<file path="config.mk">
export PLATFORM = asap7
export DESIGN_NAME = mario_motion
export DESIGN_NICKNAME = d
export VERILOG_FILES = /design/src/rtl/kong_defs.sv /design/src/rtl/sat_add_clamp.sv /design/src/rtl/mario_motion.sv
export SDC_FILE = /design/constraint.sdc
export NUM_CORES = 1
export LEC_CHECK = 0
export BUFFER_PORTS_ARGS = -buffer_cell BUFx4_ASAP7_75t_R
export CORE_ASPECT_RATIO = 1.4
export CORE_MARGIN = 0.5
export CORE_UTILIZATION = 56
export CORNER = TC
export DETAILED_ROUTE_END_ITERATION = 8
export MAX_ROUTING_LAYER = M5
export PLACE_DENSITY = 0.8
export SETUP_SLACK_MARGIN = 10.0
export SYNTH_ARGS = -nofsm -noshare
export SYNTH_HDL_FRONTEND = slang
export SYNTH_HIERARCHICAL = 1
export SYNTH_MINIMUM_KEEP_SIZE = 0
export SYNTH_SLANG_ARGS = --single-unit
</file>
<file path="constraint.sdc">
# times in ps, capacitances in fF
create_clock -name clk -period 705 [get_ports clk]
set_clock_uncertainty 5 [all_clocks]
set_input_delay 70.5 -clock clk [delete_from_list [all_inputs] [get_ports clk]]
set_output_delay 70.5 -clock clk [all_outputs]
set_load 10 [all_outputs]
</file>
<file path="src/rtl/kong_defs.sv">
// Board geometry and Mario state codes, shared by the motion controller and the sprite renderer.
package kong_defs;

    localparam logic [2:0] MARIO_INITIAL  = 3'b000;
    localparam logic [2:0] MARIO_FLYING   = 3'b001;
    localparam logic [2:0] MARIO_JUMPING  = 3'b010;
    localparam logic [2:0] MARIO_WALKING  = 3'b011;
    localparam logic [2:0] MARIO_STANDING = 3'b100;
    localparam logic [2:0] MARIO_DYING    = 3'b101;
    localparam logic [2:0] MARIO_CLAMPING = 3'b110;

    localparam int TOP_BOARD    = 50;
    localparam int BOTTOM_BOARD = 430;
    localparam int LEFT_BOARD   = 50;
    localparam int RIGHT_BOARD  = 590;

    // Sprite is 60x80 and positions refer to its centre.
    localparam int MARIO_HALF_W = 30;
    localparam int MARIO_HALF_H = 40;

endpackage

</file>
<file path="src/rtl/sat_add_clamp.sv">
// Adds a signed step to an unsigned coordinate in 11-bit signed arithmetic and clamps to [MIN, MAX].
module sat_add_clamp #(
    parameter int W   = 10,
    parameter int MIN = 0,
    parameter int MAX = 1023
) (
    input  logic [W-1:0]       cur_i,
    input  logic signed [10:0] step_i,
    output logic [W-1:0]       res_o
);

    localparam logic signed [10:0] MIN_S = 11'(MIN);
    localparam logic signed [10:0] MAX_S = 11'(MAX);

    logic signed [10:0] sum;

    assign sum = $signed({{(11-W){1'b0}}, cur_i}) + step_i;

    always_comb begin
        if (sum < MIN_S) begin
            res_o = W'(MIN);
        end else if (sum > MAX_S) begin
            res_o = W'(MAX);
        end else begin
            res_o = sum[W-1:0];
        end
    end

endmodule

</file>
<file path="src/rtl/mario_motion.sv">
// Per-frame Mario movement FSM: turns buttons and collision flags into registered
// position, state and facing for the sprite renderer, updating once per tick.
module mario_motion
    import kong_defs::*;
#(
    parameter logic [9:0] START_X      = 10'd80,
    parameter logic [8:0] START_Y      = 9'd390,
    parameter int         WALK_STEP    = 2,
    parameter int         CLIMB_STEP   = 2,
    parameter int         JUMP_V       = 6,
    parameter int         GRAVITY      = 1,
    parameter int         MAX_FALL     = 8,
    parameter int         INIT_FRAMES  = 30,
    parameter int         DYING_FRAMES = 60
) (
    input  logic       clk,
    input  logic       rst,
    input  logic       tick,
    input  logic       btn_left,
    input  logic       btn_right,
    input  logic       btn_up,
    input  logic       btn_down,
    input  logic       btn_jump,
    input  logic       on_floor,
    input  logic       on_ladder,
    input  logic       hit,
    output logic [9:0] posX,
    output logic [8:0] posY,
    output logic [2:0] state,
    output logic       facing,
    output logic       died
);

    localparam int X_MIN = LEFT_BOARD + MARIO_HALF_W;
    localparam int X_MAX = RIGHT_BOARD - MARIO_HALF_W;
    localparam int Y_MIN = TOP_BOARD + MARIO_HALF_H;
    localparam int Y_MAX = BOTTOM_BOARD - MARIO_HALF_H;

    logic [9:0] posx_q, posx_d, x_next;
    logic [8:0] posy_q, posy_d, y_next;
    logic [2:0] state_q, state_d;
    logic       facing_q, facing_d;
    logic       died_q, died_d;
    logic [3:0] vy_q, vy_d, vy_fall;
    logic [5:0] cnt_q, cnt_d;

    logic              move_l, move_r, move_h, climb_req;
    logic signed [10:0] dx, dy;

    // Both directions pressed together cancel out.
    assign move_l    = btn_left & ~btn_right;
    assign move_r    = btn_right & ~btn_left;
    assign move_h    = move_l | move_r;
    assign climb_req = on_ladder & (btn_up | btn_down);

    assign vy_fall = (int'(vy_q) + GRAVITY >= MAX_FALL) ? 4'(MAX_FALL)
                                                        : 4'(int'(vy_q) + GRAVITY);

    assign dx = move_r ? 11'(WALK_STEP) : (move_l ? 11'(-WALK_STEP) : 11'sd0);

    always_comb begin
        dy = 11'sd0;
        case (state_q)
            MARIO_JUMPING:  dy = -$signed({7'd0, vy_q});
            MARIO_FLYING:   dy = $signed({7'd0, vy_fall});
            MARIO_CLAMPING: begin
                if (btn_up & ~btn_down)      dy = 11'(-CLIMB_STEP);
                else if (btn_down & ~btn_up) dy = 11'(CLIMB_STEP);
            end
            default:        dy = 11'sd0;
        endcase
    end

    sat_add_clamp #(.W(10), .MIN(X_MIN), .MAX(X_MAX)) u_clamp_x (
        .cur_i  (posx_q),
        .step_i (dx),
        .res_o  (x_next)
    );

    sat_add_clamp #(.W(9), .MIN(Y_MIN), .MAX(Y_MAX)) u_clamp_y (
        .cur_i  (posy_q),
        .step_i (dy),
        .res_o  (y_next)
    );

    always_comb begin
        state_d  = state_q;
        posx_d   = posx_q;
        posy_d   = posy_q;
        facing_d = facing_q;
        vy_d     = vy_q;
        cnt_d    = cnt_q;
        died_d   = 1'b0;

        if (tick) begin
            if (hit && (state_q inside {MARIO_FLYING, MARIO_JUMPING, MARIO_WALKING,
                                        MARIO_STANDING, MARIO_CLAMPING})) begin
                state_d = MARIO_DYING;
                vy_d    = 4'd0;
                cnt_d   = 6'd0;
                died_d  = 1'b1;
            end else begin
                case (state_q)
                    MARIO_INITIAL: begin
                        if (cnt_q == 6'(INIT_FRAMES - 1)) begin
                            state_d = MARIO_STANDING;
                            cnt_d   = 6'd0;
                        end else begin
                            cnt_d = cnt_q + 6'd1;
                        end
                    end
                    MARIO_STANDING, MARIO_WALKING: begin
                        if (!on_floor) begin
                            state_d = MARIO_FLYING;
                            vy_d    = 4'd0;
                        end else if (btn_jump) begin
                            state_d = MARIO_JUMPING;
                            vy_d    = 4'(JUMP_V);
                        end else if (climb_req) begin
                            state_d = MARIO_CLAMPING;
                        end else if (move_h) begin
                            state_d  = MARIO_WALKING;
                            posx_d   = x_next;
                            facing_d = move_l;
                        end else begin
                            state_d = MARIO_STANDING;
                        end
                    end
                    MARIO_JUMPING: begin
                        posx_d = x_next;
                        posy_d = y_next;
                        if (move_h) facing_d = move_l;
                        // Apex or ceiling both hand over to the falling branch at rest.
                        if (vy_q <= 4'd1 || y_next == 9'(Y_MIN)) begin
                            state_d = MARIO_FLYING;
                            vy_d    = 4'd0;
                        end else begin
                            vy_d = vy_q - 4'(GRAVITY);
                        end
                    end
                    MARIO_FLYING: begin
                        if (on_floor) begin
                            state_d = MARIO_STANDING;
                            vy_d    = 4'd0;
                        end else begin
                            vy_d   = vy_fall;
                            posx_d = x_next;
                            posy_d = y_next;
                            if (move_h) facing_d = move_l;
                            if (y_next == 9'(Y_MAX)) begin
                                state_d = MARIO_STANDING;
                                vy_d    = 4'd0;
                            end
                        end
                    end
                    MARIO_CLAMPING: begin
                        if (!on_ladder) begin
                            state_d = on_floor ? MARIO_STANDING : MARIO_FLYING;
                            vy_d    = 4'd0;
                        end else begin
                            posy_d = y_next;
                        end
                    end
                    MARIO_DYING: begin
                        if (cnt_q == 6'(DYING_FRAMES - 1)) begin
                            state_d  = MARIO_INITIAL;
                            cnt_d    = 6'd0;
                            posx_d   = START_X;
                            posy_d   = START_Y;
                            facing_d = 1'b0;
                        end else begin
                            cnt_d = cnt_q + 6'd1;
                        end
                    end
                    default: begin
                        state_d = MARIO_INITIAL;
                        cnt_d   = 6'd0;
                        vy_d    = 4'd0;
                    end
                endcase
            end
        end
    end

    always_ff @(posedge clk) begin
        if (rst) begin
            posx_q   <= START_X;
            posy_q   <= START_Y;
            state_q  <= MARIO_INITIAL;
            facing_q <= 1'b0;
            died_q   <= 1'b0;
            vy_q     <= 4'd0;
            cnt_q    <= 6'd0;
        end else begin
            posx_q   <= posx_d;
            posy_q   <= posy_d;
            state_q  <= state_d;
            facing_q <= facing_d;
            died_q   <= died_d;
            vy_q     <= vy_d;
            cnt_q    <= cnt_d;
        end
    end

    assign posX   = posx_q;
    assign posY   = posy_q;
    assign state  = state_q;
    assign facing = facing_q;
    assign died   = died_q;

endmodule

</file>
# --- Yosys cells after proc, flatten, opt, wreduce, memory -nomap -nowiden ---
# Index checks and enable logic that the tools add are counted.
op_classes:
  eq_ne: 25
  n_addsub: 6
  reduce_logical: 16
  n_bitwise: 13
  order_cmp: 6
  mux: 54
op_table:
  columns: ["operator", "count"]
  rows:
  - ["10-bit 2-to-1 mux", 8]
  - ["9-bit 2-to-1 mux", 5]
  - ["10-bit case mux with 4 select lines", 1]
  - ["3-bit 2-to-1 mux", 12]
  - ["9-bit case mux with 4 select lines", 1]
  - ["11-bit 2-to-1 mux", 3]
  - ["11-bit case mux with 3 select lines", 1]
  - ["32-bit by 5-bit greater-or-equal comparator with 1-bit output (second input constant)", 1]
  - ["4-bit 2-to-1 mux", 8]
  - ["11-bit by 8-bit less-than comparator with 1-bit output (second input constant)", 2]
  - ["4-bit case mux with 5 select lines", 1]
  - ["6-bit 2-to-1 mux", 3]
  - ["3-bit case mux with 6 select lines", 1]
  - ["6-bit case mux with 3 select lines", 1]
  - ["2-bit != test (second input constant)", 7]
  - ["6-bit AND reduction", 2]
  - ["10-bit by 11-bit adder with 11-bit output", 1]
  - ["11-bit adder", 1]
  - ["11-bit by 10-bit greater-than comparator with 1-bit output (second input constant)", 1]
  - ["11-bit greater-than comparator (second input constant)", 1]
  - ["4-bit negator with 11-bit output", 1]
  - ["3-bit == test (second input constant)", 3]
  - ["9-bit by 7-bit == test with 1-bit output (second input constant)", 1]
  - ["9-bit == test (second input constant)", 1]
  - ["other kinds (31)", 53]
totals:
  output_inout_bits: 24
  elab_cells: 127
  in_bits: 11
  reg_bits: 34

# --- Logic depth before layout (Yosys ltp) ---
# Gate-level depths: netlist (run 1).
depth:
  depth_word: 14
  mapped_depth: 21
  ltp_nobuf: 19

# --- Hierarchy ---
# Netlist (run 1), hierarchy kept.
by_module_without_submodules:
  columns: ["module", "n_inst", "area_per_inst_um2", "cells_per_inst", "seq_area_each_um2"]
  rows:
  - ["mario_motion", 1, 34.963, 314, 9.914]
  - ["sat_add_clamp at u_clamp_y", 1, 11.883, 97, 0.000]
  - ["sat_add_clamp at u_clamp_x", 1, 11.708, 96, 0.000]

# --- Worst setup path before layout (run 1) ---
# No wires, ideal clock.
synth_path:
  path_kind: "register to register"
  start: "register state_q[2], in the netlist state[2]"
  end: "register state_q[1], in the netlist state[1]"
  stages_incl_launch_ff: 19
  n_path_buf: 2
  t_required_ps: 680.0
  setup_time_ps: 20.0
  synth_period_minus_slack_ps: 744.7
  setup_slack_ps: -39.7
  arrival_ps: 719.7
  cell_sequence: "DFFHQNx1 -> INVx1 -> BUFx2 -> AND4x1 -> AO21x1 -> XOR2x2 -> AND3x1 -> AOI211x1 -> OA211x2 -> BUFx3 -> OA21x2 -> AO21x1 -> OA31x2 -> NOR2x1 -> AND5x1 -> AO21x1 -> AND4x1 -> AND5x1 -> AO21x1"
synth_between:
  elab_chain_len: 10
  word_cells_on_any_way: 27
  classes_between: "1 x add/sub; 2 x order compare; 13 x eq/ne; 5 x mux; 6 x reduce/logical"
synth_lines:
  columns: ["element", "line", "source"]
  rows:
  - ["start: declaration", "mario_motion.sv:41", "logic [2:0] state_q, state_d;"]
  - ["start signal: assignment", "mario_motion.sv:197", "state_q <= state_d;"]
  - ["3-bit == test, or another cell as far along", "mario_motion.sv:63", "case (state_q)"]
  - ["11-bit case mux with 3 select lines *", "mario_motion.sv:63", null]
  - ["via dy[10]", "mario_motion.sv:48", "logic signed [10:0] dx, dy;"]
  - ["10-bit by 11-bit adder with 11-bit output *", "sat_add_clamp.sv:17", "assign sum = $signed({{(11-W){1'b0}}, cur_i}) + step_i;"]
  - ["11-bit by 10-bit greater-than comparator with 1-bit output", "sat_add_clamp.sv:22", "end else if (sum > MAX_S) begin"]
  - ["9-bit 2-to-1 mux", "sat_add_clamp.sv:22", null]
  - ["9-bit 2-to-1 mux *", "sat_add_clamp.sv:20", "if (sum < MIN_S) begin"]
  - ["via y_next[2]", "mario_motion.sv:40", "logic [8:0] posy_q, posy_d, y_next;"]
  - ["9-bit by 7-bit == test with 1-bit output", "mario_motion.sv:134", "if (vy_q <= 4'd1 || y_next == 9'(Y_MIN)) begin"]
  - ["1-bit logical OR", "mario_motion.sv:134", null]
  - ["3-bit by 1-bit != test with 1-bit output (no source line)", null, null]
  - ["6-bit AND reduction (no source line) *", null, null]
# The timed path passes the listed nets; every way through them passes the cells marked *.
# A chain may end at the register's enable or synchronous reset.

# --- Worst setup path after layout (run 1) ---
layout_path:
  start: "register state_q[1], in the netlist state[1]"
  end: "register state_q[1], in the netlist state[1]"
# Same word-level chain as after synthesis.

==> results of run 1 <==
-- final timing paths --
kind,startpoint,endpoint,slack (ps)
max,state[1],state[1],41
min,tick,died,34
max reg2reg,state[1],state[1],41
min reg2reg,cnt_q[3],cnt_q[3],65
-- placed cells by master (no fill, tap or decap), drive strengths merged, types with 6 or more instances in the layout --
master and count:
AND4 9, DFFHQN 34, AND2 28, NOR2 16, AO211 6, AO21 51, OA21 25, OR2 12
INV 62, OR3 35, AO221 6, XNOR2 17, MAJ 13, AOI21 19, XOR2 27, BUF 49
OR4 7, AND3 21, OAI21 8, NAND2 42
-- report_power, final --
part           leakage, nW  total (mW)  switching [mW]  internal [mW]
clock network        0.810      0.0363          0.0203         0.0160
logic                 59.5      0.0236          0.0125         0.0110
registers             7.40      0.0574        0.000330         0.0571
-- per-layer routing --
| metal | vias to the layer above | track usage | share of wire |
|---|---|---|---|
| M1 | 1832 | - | - |
| M2 | 2405 | 0.2270 | 0.35 |
| M4 | 33 | 0.01471 | 0.047 |
| M5 | 0 | 0.02159 | 0.018 |
| M3 | 174 | 0.2583 | 0.58 |
| M7 | - | - | 0 |
| M6 | 0 | - | 0 |
-- registers in the layout (all words and copies together) (netlist names) --
register,cells
cnt_q,6
died,1
facing,1
posX,10
posY,9
state,3
vy_q,4
-- metrics by stage --
stage | cell area [um2] | util | hold WS [ps]
after global routing | 64.52 | 0.6325 | 32.34
after floorplan | 58.71 | - | 61.30
after CTS | 64.52 | 0.6325 | 33.44
final | 64.52 | 0.6325 | 33.82
after global placement | 63.82 | 0.6256 | 63.19
after detailed placement | 63.82 | 0.6256 | 64.10
-- final cells by class --
class	instances	area (um2)
Tap cell	88	2.566
Clock buffer	6	0.6269
Inverter	61	2.712
Fill cell	570	37.49
Multi-Input combinational cell	391	44.19
Clock inverter	1	0.07290
Sequential cell	34	9.914
Tie cell	4	0.1750
Timing Repair Buffer	43	4.257
-- cell families after synthesis --
kind of cell               after synthesis  synth area share
and+or+nand+nor                        183            0.2893
other                                    1         0.0007470
DFF                                     34            0.1693
buffers and inverters                   81           0.07545
AOI/OAI and AO/OA                      149            0.3078
adders and majority gates               15           0.03611
xor gates and xnor gates                44            0.1213
==> metrics.log, run 1 <==
[metrics] #FFs+latches synth: 34
[metrics] total number of nets in the final design: 553
[metrics] worst IR drop on VDD: 0.6916 mV
[metrics] sum of negative setup slack: 0 ps
[metrics] Worst Path Buf+Inv: 2
[metrics] setup repair after global routing missed its margin: no
[metrics] number of detailed-routing iterations run before antenna repair: 4
[metrics] first-pass GRT wire length: 1800 um
[metrics] global-route usage over all layers: 0.1424
[metrics] cells after synthesis: 507
[metrics] Cell Count Post-Placement: 621
[metrics] standard-cell rows: 44
[metrics] period utilisation layout: 0.9424
[metrics] chip height: 13.10 um
[metrics] Final Total Pwr: 0.1173 mW
[metrics] library cell with the highest instance count after synthesis: INVx1_ASAP7_75t_R
[metrics] port buffer count: 34
[metrics] WL M2: 379 um
[metrics] power density over cell area: 1819 nW/um2
[metrics] fraction of final layout cells with drive strength greater than 1: 0.3648
[metrics] CTS tree: built
[metrics] number of maximum-capacitance violations: 0
[metrics] Starting Density: 0.5740
[metrics] depth of the most critical reg-to-reg path: 19
[metrics] count of routing violations after the opening detailed-route iteration: 65
[metrics] most used flip-flop cell after synthesis: DFFHQNx1_ASAP7_75t_R
[metrics] Vias/cell: 7.076
[metrics] largest area contributor in the netlist: DFFHQNx1_ASAP7_75t_R
[metrics] Leak Pwr: 67.66 nW
[metrics] CP peak stage delay: 64 ps
[metrics] Worst Max-Slew Pin Slew: 165.6 ps
[metrics] post-cts gate resize count: 0
[metrics] Final Max Slew Viols: 0
[metrics] number of sinks on the clock net: 34
[metrics] crit-path most repeated cell: AO21x1_ASAP7_75t_R
[metrics] I/O pins: 35
[metrics] CP startpoint kind: flop
[metrics] number of non-filler instances in the completed layout: 628
[metrics] post-synthesis cell type count: 47
[metrics] number of buffers added for setup after CTS: 0
[metrics] Max H-tree Level: 2
[metrics] Async S/R FF share, synth: 0
[metrics] library cell contributing the largest single delay on the critical path: DFFHQNx1_ASAP7_75t_R
[metrics] via count of the first global-routing pass: 4,216
[metrics] number of cells on the critical path: 19
[metrics] Synth top cells by count: INVx1_ASAP7_75t_R, AO21x1_ASAP7_75t_R, NAND2x1_ASAP7_75t_R, DFFHQNx1_ASAP7_75t_R, OR3x1_ASAP7_75t_R
[metrics] top cells by area, synth: DFFHQNx1_ASAP7_75t_R, AO21x1_ASAP7_75t_R, XOR2x2_ASAP7_75t_R, NAND2x1_ASAP7_75t_R, OR3x1_ASAP7_75t_R
[metrics] share of the synthesized area in the top cell type: 0.1693
[metrics] routed wl M3: 624 um
[metrics] wire length on M4: 51 um
[metrics] Core Box Area: 102.0 um2
[metrics] Netlist Area Pre-Place: 58.55 um2
[metrics] family with the most delay on the worst path: compound AO/OA/AOI/OAI gates
[metrics] min-delay worst type: in2reg
[metrics] Setup WS pre-CTS: 42.09 ps
[metrics] count of yosys warnings during synthesis: 34
[metrics] later-pin clock latency in the skew report: 56 ps
[metrics] cts bufs inserted: 5
[metrics] Die X: 9.642 um
[metrics] result of the run: finished clean
[metrics] required arrival time at the worst endpoint: 746 ps
[metrics] Clock Pin Slew Worst Setup and Hold Paths: 23 ps
[metrics] crit end category: flop
[metrics] final HPWL from detailed placement: 850.1 um
[metrics] Setup Crit Path Kind: reg2reg
[metrics] largest fanout of any net on the critical path: 6
[metrics] die outline area: 126.3 um2
[metrics] maximum achievable frequency: 1.505 GHz
[metrics] Area Overhead vs Synth: 10.18%
[metrics] Max Root-Sink Buffers: 2
[metrics] final weighted congestion in routability-driven placement: 0.6279
[metrics] post-detailed-route wirelength per cell: 1.710 um
[metrics] clk root buf: BUFx4_ASAP7_75t_R
[metrics] proportion of synthesized chip area in sequential cells: 0.1693
[metrics] DRC viols: 0
[metrics] residual overflow from global routing: 0
[metrics] Max-slew headroom: 0.4824
[metrics] Data arrival, critical path: 705 ps
[metrics] min Tclk post-route: 664.4 ps
[metrics] final critical-path setup slack: 40.59 ps
[metrics] number of endpoints with negative hold slack in the final report: 0
[metrics] number of hold buffers added after cts: 0
[metrics] ANT nets after route: 0
[metrics] largest net degree at the start of global routing: 30
[metrics] count of endpoints failing setup in the final report: 0
[metrics] Inserted Diodes: 0
[metrics] mean instance size in the synthesized netlist: 0.1155 um2
[metrics] Hold Path Stages: 2
[metrics] list of cells traversed by the critical path: INVx2 -> AND3x1 -> AO21x1 -> AO32x1 -> INVx1 -> FAx1 -> MAJx2 -> MAJx2 -> AO211x2 -> OA211x2 -> OA31x2 -> AND2x2 -> OA31x2 -> NOR2x1 -> AND5x1 -> AO21x1 -> AND4x1 -> AND5x1 -> AO21x1
[metrics] total number of vias: 4,444
[metrics] wire length reported by the detailed router: 1074 um
Note: power is estimated with default switching activity, not from simulation.
==> run 2, diff against run 1 <==
--- a/config.mk
+++ b/config.mk
@@ -7,2 +7,3 @@
 export LEC_CHECK = 0
+export ABC_AREA = 1
 export BUFFER_PORTS_ARGS = -buffer_cell BUFx4_ASAP7_75t_R
@@ -10,3 +11,3 @@
 export CORE_MARGIN = 0.5
-export CORE_UTILIZATION = 56
+export CORE_UTILIZATION = 57
 export CORNER = TC
@@ -15,2 +16,3 @@
 export PLACE_DENSITY = 0.8
+export RECOVER_POWER = 25
 export SETUP_SLACK_MARGIN = 10.0
==> constraint.sdc (replaced) <==
# times in ps, capacitances in fF
create_clock -name clk -period 705 [get_ports clk]
set_clock_uncertainty 5 [all_clocks]
set_input_delay 176.25 -clock clk [delete_from_list [all_inputs] [get_ports clk]]
set_output_delay 176.25 -clock clk [all_outputs]
set_load 10 [all_outputs]
==> run 2 against run 1 <==
Net effect:
- die area rose by 21%
- via count grew 16%
- cell count grew 27%
- first-iteration DRC count down 31%
==> metrics.log, run 2 <==
[metrics] Setup Crit Path Kind: reg2reg
[metrics] wire length reported by the detailed router: 1333 um (+24%)
[metrics] Clk network pwr share: 0.312 (+0.003)
[metrics] count of yosys warnings during synthesis: 34 (unchanged)
[metrics] crit end category: flop
[metrics] power density over cell area: 1698 nW/um2 (-6.6%)
[metrics] number of maximum-capacitance violations: 0 (unchanged)
[metrics] Die X: 10.59 um (+9.8%)
[metrics] largest net degree at the start of global routing: 36 (+20%)
[metrics] CTS tree: built
[metrics] setup repair after global routing missed its margin: no
[metrics] Switching Fraction: 0.3135 (+0.03121)
[metrics] number of flip-flops under the largest register name: 10 (unchanged)
[metrics] total number of vias: 5,143 (+16%)
[metrics] internal power: 0.09367 mW (+11%)
[metrics] maximum achievable frequency: 1.489 GHz (-1.1%)
[metrics] Data arrival, critical path: 706 ps (about the same)
[metrics] largest area contributor in the netlist: DFFHQNx1_ASAP7_75t_R
[metrics] final weighted congestion in routability-driven placement: 0.6027 (-4.0%)
[metrics] chip height: 14.42 um (+10%)
[metrics] total number of nets in the final design: 711 (+29%)
[metrics] port buffer count: 34 (unchanged)
[metrics] Starting Density: 0.5835 (+0.009453)
[metrics] clk root buf: BUFx4_ASAP7_75t_R
[metrics] fraction of final layout cells with drive strength greater than 1: 0.2446 (-0.1202)
[metrics] number of buffers added for setup after CTS: 0 (unchanged)
[metrics] leading cell type in the layout, fill and taps excluded: NAND2x1_ASAP7_75t_R
[metrics] Async S/R FF share, synth: 0 (unchanged)
[metrics] power dissipated by switching net loads: 0.04281 mW (+29%)
[metrics] Max Root-Sink Buffers: 2 (unchanged)
[metrics] worst IR drop on VDD: 0.8073 mV (+17%)
[metrics] depth of the most critical reg-to-reg path: 22 (+3)
[metrics] largest fanout of any net on the critical path: 7 (+1)
[metrics] result of the run: finished clean
[metrics] commonest non-fill, non-tap cells in the layout: NAND2x1_ASAP7_75t_R, INVx1_ASAP7_75t_R, NOR2x1_ASAP7_75t_R
[metrics] number of sinks on the clock net: 34 (unchanged)
[metrics] residual overflow from global routing: 0 (unchanged)
[metrics] global-route usage over all layers: 0.1467 (+0.004340)
[metrics] critical register-to-register path endpoint: state[2]
[metrics] list of cells traversed by the critical path: NAND2x2 -> NOR2x1 -> AND3x1 -> OR3x2 -> BUFx6f -> XNOR2x2 -> NOR2x1 -> NOR2x1 -> AOI21x1 -> AOI22x1 -> XNOR2x2 -> INVx1 -> OAI21x1 -> NOR3x1 -> NOR2x1 -> INVx1 -> NOR3x1 -> AOI21x1 -> NOR2x1 -> AOI21x1 -> OAI21x1 -> AOI21x1
[metrics] I/O pins: 35 (unchanged)
[metrics] Final Max Slew Viols: 0 (unchanged)
[metrics] startpoint of the worst hold path: posY[7]
[metrics] top cells by area, synth: DFFHQNx1_ASAP7_75t_R, NAND2x1_ASAP7_75t_R, AOI21x1_ASAP7_75t_R, OAI21x1_ASAP7_75t_R, NOR2x1_ASAP7_75t_R
[metrics] post-synthesis cell type count: 37 (-21%)
[metrics] cts bufs inserted: 5 (unchanged)
[metrics] ANT nets after route: 0 (unchanged)
[metrics] DRC viols: 0 (unchanged)
[metrics] GR Util M3: 0.2976 (+0.03929)
[metrics] CP peak stage delay: 87 ps (+24 ps)
[metrics] period utilisation layout: 0.9528 (+0.01037)
[metrics] worst-case hold slack: 46.93 ps (+13.11 ps)
[metrics] CP startpoint kind: flop
[metrics] Final Total Pwr: 0.1366 mW (+16%)
[metrics] Inserted Diodes: 0 (unchanged)
[metrics] gr busiest metal: M3
[metrics] min-delay worst type: reg2reg
[metrics] worst reg2reg setup slack: 33 ps (-7 ps)
[metrics] library cell with the highest instance count after synthesis: NAND2x1_ASAP7_75t_R
[metrics] mean instance size in the synthesized netlist: 0.1122 um2 (-2.9%)
[metrics] M2 track demand over resource in global routing: 0.1944 (-0.03260)
[metrics] WL M2: 414 um (+9.2%)
[metrics] count of endpoints failing setup in the final report: 0 (unchanged)
[metrics] reg2reg start: state[0]
[metrics] family with the most delay on the worst path: simple AND/OR/NAND/NOR gates
[metrics] Core Box Area: 125.7 um2 (+23%)
[metrics] Max H-tree Level: 2 (unchanged)
[metrics] final HPWL from detailed placement: 1175 um (+38%)
[metrics] crit-path most repeated cell: NOR2x1_ASAP7_75t_R
[metrics] proportion of synthesized chip area in sequential cells: 0.1351 (-0.03419)
[metrics] Min-Delay Endpoint: posY[7]
[metrics] Leak Pwr: 79.13 nW (+17%)
[metrics] required arrival time at the worst endpoint: 740 ps (-6 ps)
[metrics] standard-cell rows: 49 (+11%)
[metrics] number of detailed-routing iterations run before antenna repair: 2 (-2)
[metrics] Vias/cell: 6.453 (-8.8%)
[metrics] post-detailed-route wirelength per cell: 1.673 um (-2.2%)
[metrics] Hold Path Stages: 1 (-1)
[metrics] Clock Pin Slew Worst Setup and Hold Paths: 22 ps (about the same)
[metrics] Max-slew headroom: 0.4729 (-0.009490)
[metrics] wire length on M4: 33 um (-35%)
[metrics] Netlist Area Pre-Place: 73.37 um2 (+25%)
[metrics] count of routing violations after the opening detailed-route iteration: 45 (-31%)
[metrics] die outline area: 152.7 um2 (+21%)
[metrics] Area Overhead vs Synth: 9.618%
[metrics] Worst Path Buf+Inv: 3 (+1)
[metrics] fraction of power consumed by combinational cells: 0.266 (+0.065)
[metrics] first-pass GRT wire length: 2271 um (+26%)
[metrics] M4 Resource Use GR: 0.009649 (-0.005062)
[metrics] most used flip-flop cell after synthesis: DFFHQNx1_ASAP7_75t_R
[metrics] library cell contributing the largest single delay on the critical path: DFFHQNx1_ASAP7_75t_R
[metrics] later-pin clock latency in the skew report: 56 ps (about the same)
[metrics] number of endpoints with negative hold slack in the final report: 0 (unchanged)
[metrics] Synth top cells by count: NAND2x1_ASAP7_75t_R, INVx1_ASAP7_75t_R, NOR2x1_ASAP7_75t_R, AOI21x1_ASAP7_75t_R, OAI21x1_ASAP7_75t_R
[metrics] via count of the first global-routing pass: 5,273 (+25%)
[metrics] #FFs+latches synth: 34 (unchanged)
[metrics] routed wl M3: 851 um (+36%)
[metrics] min Tclk post-route: 671.7 ps (+7.311 ps)
[metrics] share of the synthesized area in the top cell type: 0.1351 (-0.03419)
[metrics] sequential share of power: 0.421 (-0.068)
[metrics] Worst Max-Slew Pin Slew: 168.7 ps (+3.037 ps)
[metrics] cells after synthesis: 654 (+29%)
-- run 2: repair_timing --
item	4_1_cts	5_1_grt
hold buffers	0	0
endpoints found under the setup margin	0	1
gates resized for setup	0	1
-- run 2: kinds of logic (layout without fill, tap and decap cells) --
family | after synthesis | in the layout | synth area share
simple gates | 288 | 288 | 0.3975
compound gates | 173 | 173 | 0.2719
buf+inv | 104 | 148 | 0.07492
xor+xnor | 52 | 52 | 0.1145
flops | 34 | 34 | 0.1351
fa+ha+maj | 2 | 2 | 0.005564
other cells | 1 | 2 | 0.0005962
-- run 2: how the worst max path moves through the flow --
stage             start       end  slack (ps)  cells past startpoint
2_1_floorplan  btn_down  state[0]          27                     21
3_3_place_gp   btn_down  state[1]           4                     23
3_5_place_dp   btn_down  state[2]          -1                     22
4_1_cts        state[1]  state[0]          40                     22
5_1_grt        state[0]  state[2]          12                     22
6_report       state[0]  state[2]          33                     22
-- run 2: area by class of cell --
| class | count | area, um2 |
|---|---|---|
| Inverter | 95 | 4.432 |
| Timing Repair Buffer | 45 | 4.403 |
| Clock buffer | 8 | 0.9040 |
| Tap cell | 98 | 2.858 |
| Fill cell | 680 | 45.31 |
| Multi-Input combinational cell | 515 | 57.81 |
| Tie cell | 2 | 0.08748 |
| Sequential cell | 34 | 9.929 |
-- run 2: per-layer routing --
layer	vias up	share of wire
M1	2165	-
M2	2815	0.31
M3	132	0.64
M4	31	0.025
M5	0	0.025
M6	0	0
M7	-	0
-- run 2: metrics by stage --
stage          std cells  setup slack, ps    util  area (um2)  TNS [ps]
4_1_cts              797            39.76  0.6424       80.77         0
5_1_grt              797            12.22  0.6396       80.42         0
6_report             797            33.28  0.6396       80.42         0
3_5_place_dp         789           -1.414  0.6352       79.87    -2.384
2_1_floorplan        655            27.46       -       73.42         0
3_3_place_gp         789            3.822  0.6352       79.87         0
-- run 2: power by group through the flow --
stage,logic [mW],registers [mW],clock network [mW]
3_5_place_dp,0.0364,0.0599,0
4_1_cts,0.0365,0.0575,0.0430
5_1_grt,0.0380,0.0575,0.0450
2_1_floorplan,0.0322,0.0599,0
6_report,0.0364,0.0575,0.0427
3_3_place_gp,0.0359,0.0599,0
==> run 3, diff against run 2 <==
- ABC_AREA: 1 -> not set
- CORE_ASPECT_RATIO: 1.4 -> 0.9
- CORE_UTILIZATION: 57 -> 56
==> run 3 against run 2 <==
Net effect:
- combinational power decreased by 36%
- clock power shrank 5.6%
- cell count fell by 21%
- die area is 17% lower
- first-iteration DRC count grew 80%
- largest cell class unchanged
==> metrics.log, run 3 (synthesis results as in run 1) <==
[metrics] Max Root-Sink Buffers: 2 (unchanged)
[metrics] number of non-filler instances in the completed layout: 633 (-21%)
[metrics] maximum achievable frequency: 1.485 GHz (-0.27%)
[metrics] residual overflow from global routing: 0 (unchanged)
[metrics] Clock Pin Slew Worst Setup and Hold Paths: 22 ps (about the same)
[metrics] WL M2: 454 um (+9.7%)
[metrics] min-delay worst type: reg2reg
[metrics] chip height: 10.70 um (-26%)
[metrics] power density over cell area: 1825 nW/um2 (+7.5%)
[metrics] Max-slew headroom: 0.4681 (-0.004848)
[metrics] CP startpoint kind: input port
[metrics] post-cts gate resize count: 0 (unchanged)
[metrics] DRC viols: 0 (unchanged)
[metrics] I/O pins: 35 (unchanged)
[metrics] Worst Max-Slew Pin Slew: 170.2 ps (+1.551 ps)
[metrics] largest fanout of any net on the critical path: 4 (-3)
[metrics] post-detailed-route wirelength per cell: 1.717 um (+2.7%)
[metrics] Die X: 11.78 um (+11%)
[metrics] Inserted Diodes: 0 (unchanged)
[metrics] number of buffers added for setup after CTS: 0 (unchanged)
[metrics] library cell contributing the largest single delay on the critical path: OR5x1_ASAP7_75t_R
[metrics] count of routing violations after the opening detailed-route iteration: 81 (+80%)
[metrics] sum of negative setup slack: 0 ps (unchanged)
[metrics] required arrival time at the worst endpoint: 743 ps (+4 ps)
[metrics] count of fill cells added during filler insertion: 580 (-15%)
[metrics] leading cell type in the layout, fill and taps excluded: INVx1_ASAP7_75t_R
[metrics] largest net degree at the start of global routing: 41 (+14%)
[metrics] min Tclk post-route: 673.5 ps (+1.795 ps)
[metrics] Core Box Area: 101.0 um2 (-20%)
[metrics] list of cells traversed by the critical path: BUFx4 -> XOR2x2 -> AO32x1 -> INVx1 -> FAx1 -> MAJx2 -> MAJx2 -> AO21x1 -> XOR2x2 -> BUFx3 -> OAI21x1 -> AO22x1 -> AO21x1 -> OR5x1 -> OAI21x1 -> AND4x1 -> AND5x1 -> AO21x1
[metrics] port buffer count: 34 (unchanged)
[metrics] crit-path most repeated cell: AO21x1_ASAP7_75t_R
[metrics] Hold Path Stages: 2 (+1)
[metrics] result of the run: finished clean
[metrics] count of endpoints failing setup in the final report: 0 (unchanged)
[metrics] fraction of final layout cells with drive strength greater than 1: 0.3961 (+0.1515)
[metrics] Leak Pwr: 72.83 nW (-8.0%)
[metrics] number of detailed-routing iterations run before antenna repair: 6 (+4)
[metrics] ANT nets after route: 0 (unchanged)
[metrics] Setup Crit Path Kind: in2reg
[metrics] Vias/cell: 7.106 (+10%)
[metrics] Starting Density: 0.5795 (-0.003982)
[metrics] first-pass GRT wire length: 1850 um (-19%)
[metrics] Data arrival, critical path: 712 ps (+5 ps)
[metrics] wire length on M4: 65 um (+97%)
[metrics] number of maximum-capacitance violations: 0 (unchanged)
[metrics] worst IR drop on VDD: 1.405 mV (+74%)
[metrics] die outline area: 126.0 um2 (-17%)
[metrics] CTS tree: built
[metrics] global-route usage over all layers: 0.1424 (-0.004332)
[metrics] number of sinks on the clock net: 34 (unchanged)
[metrics] Cell Count Post-Placement: 625 (-21%)
[metrics] via count of the first global-routing pass: 4,292 (-19%)
[metrics] final HPWL from detailed placement: 853.1 um (-27%)
[metrics] period utilisation layout: 0.9553 (+0.002547)
[metrics] total number of nets in the final design: 575 (-19%)
[metrics] CP peak stage delay: 56 ps (-32 ps)
[metrics] clk root buf: BUFx4_ASAP7_75t_R
[metrics] Final Max Slew Viols: 0 (unchanged)
[metrics] final weighted congestion in routability-driven placement: 0.6320 (+4.9%)
[metrics] crit end category: flop
[metrics] setup repair after global routing missed its margin: no
[metrics] later-pin clock latency in the skew report: 56 ps (about the same)
[metrics] depth of the most critical reg-to-reg path: 20 (-9.1%)
[metrics] Max H-tree Level: 2 (unchanged)
[metrics] number of flip-flops under the largest register name: 10 (unchanged)
[metrics] total number of vias: 4,498 (-13%)
[metrics] number of hold buffers added after cts: 0 (unchanged)
[metrics] routed wl M3: 550 um (-35%)
[metrics] wire length reported by the detailed router: 1087 um (-18%)
[metrics] cts bufs inserted: 5 (unchanged)
[metrics] commonest non-fill, non-tap cells in the layout: INVx1_ASAP7_75t_R, AO21x1_ASAP7_75t_R, NAND2x1_ASAP7_75t_R
[metrics] number of endpoints with negative hold slack in the final report: 0 (unchanged)
[metrics] standard-cell rows: 35 (-29%)
[metrics] Area Overhead vs Synth: 13.42%
## run 3: cell types whose count changed in the layout (fill, tap and decap cells not counted), sizes merged, moves of 9 or more
cell   previous run  this run
NOR2             93        16
BUF              53        73
AND3             11        21
OA21              6        25
OAI21            67         8
NAND3            20         2
INV              95        61
XOR2             36        27
MAJ               0        13
AO21             13        51
OR3               5        35
AOI21            79        19
AND2             18        28
NAND2           123        42
## run 3: final timing paths
check           start        to  slack (ps)
max reg2reg  state[0]  state[1]          53
min          cnt_q[3]  cnt_q[3]          65
min reg2reg  cnt_q[3]  cnt_q[3]          65
max          btn_down  state[1]          31
## run 3: metal layers
metal  global-route usage  up-vias  part of all wire
M4                0.01773       24             0.060
M6                      -        0                 0
M3                 0.2296      170              0.51
M2                 0.2625     2427              0.42
M5                0.01824        0             0.015
M1                      -     1877                 -
M7                      -        -                 0
## run 3: worst max-delay path, delay by kind of cell
kind / cells / cell delay, ps
buffers and inverters: 3 / 62
AO/OA/AOI/OAI: 7 / 168
AND/OR/NAND/NOR: 3 / 143
XOR/XNOR: 2 / 66
adder cells (fa/ha/maj): 3 / 94
## run 3: report_power, final
group / total [mW] / internal, mW / switching (mW)
sequential: 0.0575 / 0.0571 / 0.000355
clock: 0.0403 / 0.0206 / 0.0198
combinational: 0.0234 / 0.0110 / 0.0124
## run 3: per-stage QoR
stage	utilization	power, mW	hold slack, ps	setup WS (ps)	area, um2
final	0.6573	0.1212	64.85	31.48	66.41
after global routing	0.6573	0.1244	68.11	20.14	66.41
after CTS	0.6595	0.1219	64.80	33.32	66.63
after detailed placement	0.6509	0.08323	64.14	-28.21	65.77
after global placement	0.6509	0.08293	62.74	-19.07	65.77
after floorplan	-	0.07953	61.30	2.815	59.06
## run 3: cell type report
type	count	area [um2]	share of cell area
flip-flops and latches	34	9.914	0.1493
multi-input cells	391	44.50	0.6700
inverters	61	2.726	0.04105
well taps	70	2.041	0.03074
repair buffers	65	6.197	0.09330
clock buffers	8	0.8602	0.01295
tie cells	4	0.1750	0.002634
